## config.mk

```make
export PLATFORM = ihp-sg13g2
export DESIGN_NAME = grey_disp_flat
export DESIGN_NICKNAME = d
export VERILOG_FILES = /design/src/rtl/grey_pkg.sv /design/src/rtl/grey_disp_if.sv /design/src/rtl/grey_dig_sync.sv /design/src/rtl/grey_disp.sv /design/src/flat_wrapper.sv
export SDC_FILE = /design/constraint.sdc
export NUM_CORES = 1
export LEC_CHECK = 0
export BUFFER_PORTS_ARGS = -buffer_cell sg13g2_buf_4
export CAP_MARGIN = 40
export CELL_PAD_IN_SITES_DETAIL_PLACEMENT = 1
export CELL_PAD_IN_SITES_GLOBAL_PLACEMENT = 1
export CORE_ASPECT_RATIO = 1.4
export CORE_MARGIN = 20
export CORE_UTILIZATION = 52
export CTS_CLUSTER_SIZE = 8
export DETAILED_ROUTE_END_ITERATION = 6
export MAX_ROUTING_LAYER = Metal4
export PLACE_DENSITY = 0.95
export REMOVE_ABC_BUFFERS = 1
export SYNTH_ARGS = -nofsm -noshare
export SYNTH_HDL_FRONTEND = slang
export SYNTH_HIERARCHICAL = 1
export SYNTH_SLANG_ARGS = --single-unit
```

## constraint.sdc

```tcl
create_clock -name i_clk -period 2.4 [get_ports i_clk]
set_input_delay 0.12 -clock i_clk [delete_from_list [all_inputs] [get_ports i_clk]]
set_output_delay 0.12 -clock i_clk [all_outputs]
set_load 0.02 [all_outputs]
```

## src/rtl/grey_pkg.sv

```systemverilog
// grey_pkg
// Shared constants for the grey-digit display path: the ten legal grey
// decade codes, the seven-segment patterns (bit0 = segment a, active-high),
// and the decode helpers used by grey_dig_sync and grey_disp.
package grey_pkg;

   localparam logic [4:0] GREY_0 = 5'b11000;
   localparam logic [4:0] GREY_1 = 5'b11001;
   localparam logic [4:0] GREY_2 = 5'b10001;
   localparam logic [4:0] GREY_3 = 5'b10011;
   localparam logic [4:0] GREY_4 = 5'b00011;
   localparam logic [4:0] GREY_5 = 5'b00111;
   localparam logic [4:0] GREY_6 = 5'b00110;
   localparam logic [4:0] GREY_7 = 5'b01110;
   localparam logic [4:0] GREY_8 = 5'b01100;
   localparam logic [4:0] GREY_9 = 5'b11100;

   localparam logic [6:0] SEG_0     = 7'h3F;
   localparam logic [6:0] SEG_1     = 7'h06;
   localparam logic [6:0] SEG_2     = 7'h5B;
   localparam logic [6:0] SEG_3     = 7'h4F;
   localparam logic [6:0] SEG_4     = 7'h66;
   localparam logic [6:0] SEG_5     = 7'h6D;
   localparam logic [6:0] SEG_6     = 7'h7D;
   localparam logic [6:0] SEG_7     = 7'h07;
   localparam logic [6:0] SEG_8     = 7'h7F;
   localparam logic [6:0] SEG_9     = 7'h6F;
   localparam logic [6:0] SEG_BLANK = 7'h00;

   // Returns {valid, bcd[3:0]}; valid = 0 for any code outside the table.
   function automatic logic [4:0] f_grey2bcd(input logic [4:0] code);
      logic [4:0] r;
      case (code)
         GREY_0:  r = {1'b1, 4'd0};
         GREY_1:  r = {1'b1, 4'd1};
         GREY_2:  r = {1'b1, 4'd2};
         GREY_3:  r = {1'b1, 4'd3};
         GREY_4:  r = {1'b1, 4'd4};
         GREY_5:  r = {1'b1, 4'd5};
         GREY_6:  r = {1'b1, 4'd6};
         GREY_7:  r = {1'b1, 4'd7};
         GREY_8:  r = {1'b1, 4'd8};
         GREY_9:  r = {1'b1, 4'd9};
         default: r = 5'b0_0000;
      endcase
      return r;
   endfunction

   function automatic logic [6:0] f_bcd2seg(input logic [3:0] bcd);
      logic [6:0] r;
      case (bcd)
         4'd0:    r = SEG_0;
         4'd1:    r = SEG_1;
         4'd2:    r = SEG_2;
         4'd3:    r = SEG_3;
         4'd4:    r = SEG_4;
         4'd5:    r = SEG_5;
         4'd6:    r = SEG_6;
         4'd7:    r = SEG_7;
         4'd8:    r = SEG_8;
         4'd9:    r = SEG_9;
         default: r = SEG_BLANK;
      endcase
      return r;
   endfunction

endpackage

```

## src/rtl/grey_disp_if.sv

```systemverilog
// grey_disp_if
// Bundles the grey-digit inputs, error clear and display outputs of grey_disp.
//   master : drives i_grey / i_err_clr, observes the display outputs
//   slave  : the grey_disp side
interface grey_disp_if #(
   parameter int pDIGITS = 4
);
   logic [5*pDIGITS-1:0] i_grey;
   logic                 i_err_clr;
   logic [4*pDIGITS-1:0] o_bcd;
   logic [6:0]           o_seg;
   logic                 o_dp;
   logic [pDIGITS-1:0]   o_an;
   logic                 o_err;

   modport master (
      output i_grey, i_err_clr,
      input  o_bcd, o_seg, o_dp, o_an, o_err
   );

   modport slave (
      input  i_grey, i_err_clr,
      output o_bcd, o_seg, o_dp, o_an, o_err
   );
endinterface

```

## src/rtl/grey_dig_sync.sv

```systemverilog
// grey_dig_sync
// One grey digit: two-flop synchroniser (s1, s2), compare stage s3, decode
// and the digit's BCD register. A code is only acted on once it has been
// seen identical in s2 and s3, so a code present for a single sampled cycle
// is neither decoded nor flagged.
//   i_clk, i_rst_n : clock, synchronous active-low reset
//   i_grey         : 5-bit grey code, possibly from another clock domain
//   o_bcd          : last stable legal digit value
//   o_err_set      : stable illegal code seen this cycle (combinational)
module grey_dig_sync
   import grey_pkg::*;
(
   input  logic       i_clk,
   input  logic       i_rst_n,
   input  logic [4:0] i_grey,
   output logic [3:0] o_bcd,
   output logic       o_err_set
);

   logic [4:0] s1, s2, s3;
   logic [4:0] dec;
   logic       stable;

   assign dec       = f_grey2bcd(s2);
   assign stable    = (s2 == s3);
   assign o_err_set = stable & ~dec[4];

   always_ff @(posedge i_clk) begin
      if (!i_rst_n) begin
         s1    <= GREY_0;
         s2    <= GREY_0;
         s3    <= GREY_0;
         o_bcd <= 4'd0;
      end else begin
         s1 <= i_grey;
         s2 <= s1;
         s3 <= s2;
         if (stable && dec[4]) begin
            o_bcd <= dec[3:0];
         end
      end
   end

endmodule

```

## src/rtl/grey_disp.sv

```systemverilog
// grey_disp
// Takes a chain of grey decade digits, decodes each to BCD and scans them
// onto a multiplexed 7-segment display with optional leading-zero blanking.
// A sticky error flag latches any stable illegal code.
//   i_clk, i_rst_n : clock, synchronous active-low reset
//   bus.i_grey     : pDIGITS x 5-bit grey codes, digit 0 in the LSBs
//   bus.i_err_clr  : clears o_err (a new error in the same cycle wins)
//   bus.o_bcd      : decoded digits, 4 bits each
//   bus.o_seg      : segments a..g for the selected digit
//   bus.o_dp       : error indicator on digit 0
//   bus.o_an       : one-hot digit select
//   bus.o_err      : sticky illegal-code flag
module grey_disp
   import grey_pkg::*;
#(
   parameter int pDIGITS   = 4,
   parameter int pSCAN_DIV = 1000,
   parameter int pBLANK    = 1
) (
   input  logic        i_clk,
   input  logic        i_rst_n,
   grey_disp_if.slave  bus
);

   localparam int IW = (pDIGITS > 1) ? $clog2(pDIGITS) : 1;
   localparam int PW = $clog2(pSCAN_DIV);
   localparam logic [IW-1:0] LAST_IDX = IW'(pDIGITS - 1);
   localparam logic [PW-1:0] LAST_CNT = PW'(pSCAN_DIV - 1);

   wire  [4*pDIGITS-1:0] bcd;
   wire  [pDIGITS-1:0]   err_set;

   logic                 err;
   logic [PW-1:0]        presc;
   logic [IW-1:0]        idx;
   logic [pDIGITS-1:0]   zero_from;
   logic [3:0]           cur_digit;
   logic                 blank;
   logic [6:0]           seg;
   logic [pDIGITS-1:0]   an;

   for (genvar k = 0; k < pDIGITS; k++) begin : g_dig
      grey_dig_sync u_dig (
         .i_clk     (i_clk),
         .i_rst_n   (i_rst_n),
         .i_grey    (bus.i_grey[5*k +: 5]),
         .o_bcd     (bcd[4*k +: 4]),
         .o_err_set (err_set[k])
      );
   end

   always_ff @(posedge i_clk) begin
      if (!i_rst_n) begin
         err   <= 1'b0;
         presc <= '0;
         idx   <= '0;
      end else begin
         err <= (|err_set) | (err & ~bus.i_err_clr);
         if (presc == LAST_CNT) begin
            presc <= '0;
            idx   <= (idx == LAST_IDX) ? '0 : idx + 1'b1;
         end else begin
            presc <= presc + 1'b1;
         end
      end
   end

   // zero_from[k]: digits k..pDIGITS-1 are all zero, i.e. digit k is a
   // leading zero.
   always_comb begin
      zero_from = '0;
      for (int k = 0; k < pDIGITS; k++) begin
         logic z;
         z = 1'b1;
         for (int j = k; j < pDIGITS; j++) begin
            if (bcd[4*j +: 4] != 4'd0) z = 1'b0;
         end
         zero_from[k] = z;
      end
   end

   always_comb begin
      cur_digit = bcd[4*int'(idx) +: 4];
      blank     = (pBLANK != 0) && (idx != '0) && zero_from[idx];
      seg       = blank ? SEG_BLANK : f_bcd2seg(cur_digit);
      an        = '0;
      an[idx]   = 1'b1;
   end

   assign bus.o_bcd = bcd;
   assign bus.o_seg = seg;
   assign bus.o_an  = an;
   assign bus.o_err = err;
   assign bus.o_dp  = err & (idx == '0);

endmodule

```

## src/flat_wrapper.sv

```systemverilog
// flat-port wrapper written by rule: the top's interface ports become plain ports
module grey_disp_flat import grey_pkg::*;
#(
   parameter int pDIGITS   = 4,
   parameter int pSCAN_DIV = 1000,
   parameter int pBLANK    = 1
)
  (i_clk, i_rst_n, bus_i_grey, bus_i_err_clr, bus_o_bcd, bus_o_seg, bus_o_dp, bus_o_an, bus_o_err);
  grey_disp_if #(.pDIGITS(pDIGITS)) bus_i ();
  input  logic i_clk;
  input  logic i_rst_n;
  input wire logic [$bits(bus_i.i_grey)-1:0] bus_i_grey;
  input wire logic [$bits(bus_i.i_err_clr)-1:0] bus_i_err_clr;
  output wire logic [$bits(bus_i.o_bcd)-1:0] bus_o_bcd;
  output wire logic [$bits(bus_i.o_seg)-1:0] bus_o_seg;
  output wire logic [$bits(bus_i.o_dp)-1:0] bus_o_dp;
  output wire logic [$bits(bus_i.o_an)-1:0] bus_o_an;
  output wire logic [$bits(bus_i.o_err)-1:0] bus_o_err;
  assign bus_i.i_grey = bus_i_grey;
  assign bus_i.i_err_clr = bus_i_err_clr;
  assign bus_o_bcd = bus_i.o_bcd;
  assign bus_o_seg = bus_i.o_seg;
  assign bus_o_dp = bus_i.o_dp;
  assign bus_o_an = bus_i.o_an;
  assign bus_o_err = bus_i.o_err;
  grey_disp #(.pDIGITS(pDIGITS), .pSCAN_DIV(pSCAN_DIV), .pBLANK(pBLANK)) u_core (.i_clk(i_clk), .i_rst_n(i_rst_n), .bus(bus_i));
endmodule
```

==> impl_metrics.toml <==
[global_routing]
grt_pass1_wl_mm = 29.35
overflow = 0
grt_use_total = 0.1225
grt_pass1_vias = 3940
grt_max_degree = 17
antenna_found_initial = 0

[route]
drtIter0Drc = 253
detail_route.wl_per_cell_um = 28.10
postRouteWirelength_mm = 18.94
detail_route.first_pass.iterations = 4
vias = 3867
antenna_left = 0
drc = 0
viasPerCell = 5.737

[yosys]
syn_inst = 478
synth_top_area_frac = 0.5798
synth_ff_type = "dfrbpq_1"
synth_warnings = 8
ys_seq_area_frac = 0.5798
synth.avg_cell_area_um2 = 19.27
yosysUniqueCellTypes = 31
synth_top_cell_by_area = "dfrbpq_1"
synth_seq_cells = 109
synthTopCellsByArea = "dfrbpq_1 (58%), and2_1 (7.2%), xor2_1 (4.9%), mux2_1 (3.9%), nand2b_1 (3.1%)"
synth_area_um2 = 9210

[flow_run]
maxCapViolations = 0

[power_and_ir_drop]
power_density_nw_per_um2 = 365.7
leakage_nw = 330.4
peakVddDrop_mv = 4.488

[placed_design]
place_hpwl_mm = 11.63
gp_congestion = 0.6883
place_area_um2 = 10640
io_buffers = 51
place_ws_ns = 0.8722
dpl.cell_count = 633

[sta]
finalCriticalPeriod_ns = 1.898
worst_slack_ns = 0.5018
worstMarginPinSlew_ns = 0.3865
fmax_mhz = 526.8
tns_ns = 0
drv_fanout = 1
setup_viol = 0
finalMaxSlewViolations = 0
worst_clock_skew_ns = 0.004042
slew_headroom = 0.8458
rsz0062_at_grt = "no"
post-route-period-util = 0.7909
hold_viol = 0

[floorplanning]
io_pins = 52
die_w_um = 152.5
dieArea_um2 = 30110
start_util = 0.5446
fp-row-count = 40
die_h_um = 197.5
core_um2 = 16910
tapCellCount = 0

[layout]
drive_above_1_share = 0.1083
fin_nets = 696
finalNonFillerCells = 674
final_area_um2 = 11750
num_antenna_cells = 0
area_growth_syn_to_layout_pct = 27.58
final_cell_mix = "dfrbpq_1 (109), tiehi (109), and2_1 (73)"

[setup_path]
crit_path_end_kind = "primary output"
arrival_ns = 1.78
crit_fanout = 6
worstPathRequired_ns = 2.28
startpoint_type = "flip-flop"
critPathKind = "flip-flop to primary output"

[hold_path]
worstHoldPathType = "input pin to flip-flop"

[clock_network]
clk_path_buf_depth = 2
cts.sinks = 109
cts_root_buf = "buf_8"
htreeDepth = 4
clk_pin_slew_worst_paths_ns = 0.03
worstSkewPairLatency_ns = 0.30
cts_setup_buffers = 0
cts_tree = "built"
cts_buffers = 17

[status]
failed_checks = "fanout limit"
status = "finished, violations left"
[state kept, by name, indices dropped and copies added (netlist names)]
name / cells
u_core/g_dig.u_dig/dec: 20
u_core/g_dig.u_dig/s1: 20
u_core/g_dig.u_dig/s2: 20
u_core/g_dig.u_dig/s3: 20
u_core/g_dig.u_dig/o_bcd: 16
u_core/presc: 10
u_core/idx: 2
u_core/bus.o_err: 1
[per-layer routing]
metal,up-vias,global-route usage,routed length (µm)
Metal5,-,-,0
Metal4,0,0.003819,765
Metal3,100,0.1037,6489
Metal2,1821,0.2663,11680
Metal1,1946,-,-
[area by class of cell]
type / instances / area (µm²)
Clock buffer: 17 / 749.3
Clock inverter: 3 / 16.33
Fill cell: 1015 / 5160
Inverter: 18 / 97.98
Multi-Input combinational cell: 323 / 3505
Sequential cell: 109 / 5340
Tie cell: 109 / 791.1
Timing Repair Buffer: 95 / 1250
[stage by stage]
step / total power [mW] / utilization / hold slack, ns
after floorplan: 2.668 / - / 0.1843
after global placement: 2.739 / 0.6293 / 0.2736
after detailed placement: 2.754 / 0.6293 / 0.2729
after CTS: 4.303 / 0.6949 / 0.02994
after global routing: 4.409 / 0.6949 / 0.02614
final: 4.297 / 0.6949 / 0.04777
[cell usage after synthesis (3+ instances only)]
| master | instances |
|---|---|
| dfrbpq_1 | 109 |
| and2_1 | 73 |
| nand2b_1 | 31 |
| xor2_1 | 31 |
| nor2_1 | 28 |
| nor2b_1 | 27 |
| mux2_1 | 20 |
| inv_1 | 18 |
| buf_1 | 17 |
| nand2_1 | 15 |
| o21ai_1 | 13 |
| a21oi_1 | 12 |
| nand3_1 | 12 |
| or2_1 | 11 |
| a221oi_1 | 7 |
| a22oi_1 | 6 |
| and4_1 | 6 |
| and3_1 | 5 |
| nor3_1 | 5 |
| tiehi | 5 |
| mux4_1 | 4 |
| nor4_1 | 4 |
| xnor2_1 | 4 |
| buf_4 | 3 |
| nor3_2 | 3 |
[power by group]
part | internal (mW) | total [mW] | switching (mW)
Sequential | 2.48 | 2.52 | 0.0354
Clock | 1.00 | 1.52 | 0.518
Combinational | 0.132 | 0.262 | 0.130
[what timing repair did]
item,CTS,global route
hold buffers,21,0
hold endpoints to repair,22,0
gates resized for setup,0,0
[cell families (layout without fill, tap and decap cells)]
kind of cell | Yosys count | after routing | share of synthesized area
buffers and inverters | 41 | 133 | 0.03566
flip-flops | 109 | 109 | 0.5798
AO/OA/AOI/OAI | 39 | 39 | 0.04411
multiplexers | 24 | 24 | 0.05595
other | 5 | 109 | 0.003940
XOR/XNOR | 35 | 35 | 0.05516
AND/OR/NAND/NOR | 225 | 225 | 0.2254
[worst max-delay path: stages (launching register included)]
cell and delay (ns):
dfrbpq_1 0.23, buf_1 0.21, mux4_1 0.36, o21ai_1 0.18, o21ai_1 0.21, a221oi_1 0.15, buf_4 0.15
[worst paths after layout]
kind                               start  cells past startpoint  slack [ns]                           to
min reg2reg  u_core/g_dig[1].u_dig/s1[0]                      1        0.28  u_core/g_dig[1].u_dig/s2[0]
max reg2reg              u_core/presc[7]                      4        1.22              u_core/presc[5]
min                        bus_i_err_clr                      3        0.05             u_core/bus.o_err
max                        u_core/idx[1]                      6        0.50                 bus_o_seg[3]
Power figures use the tool's default switching activity.
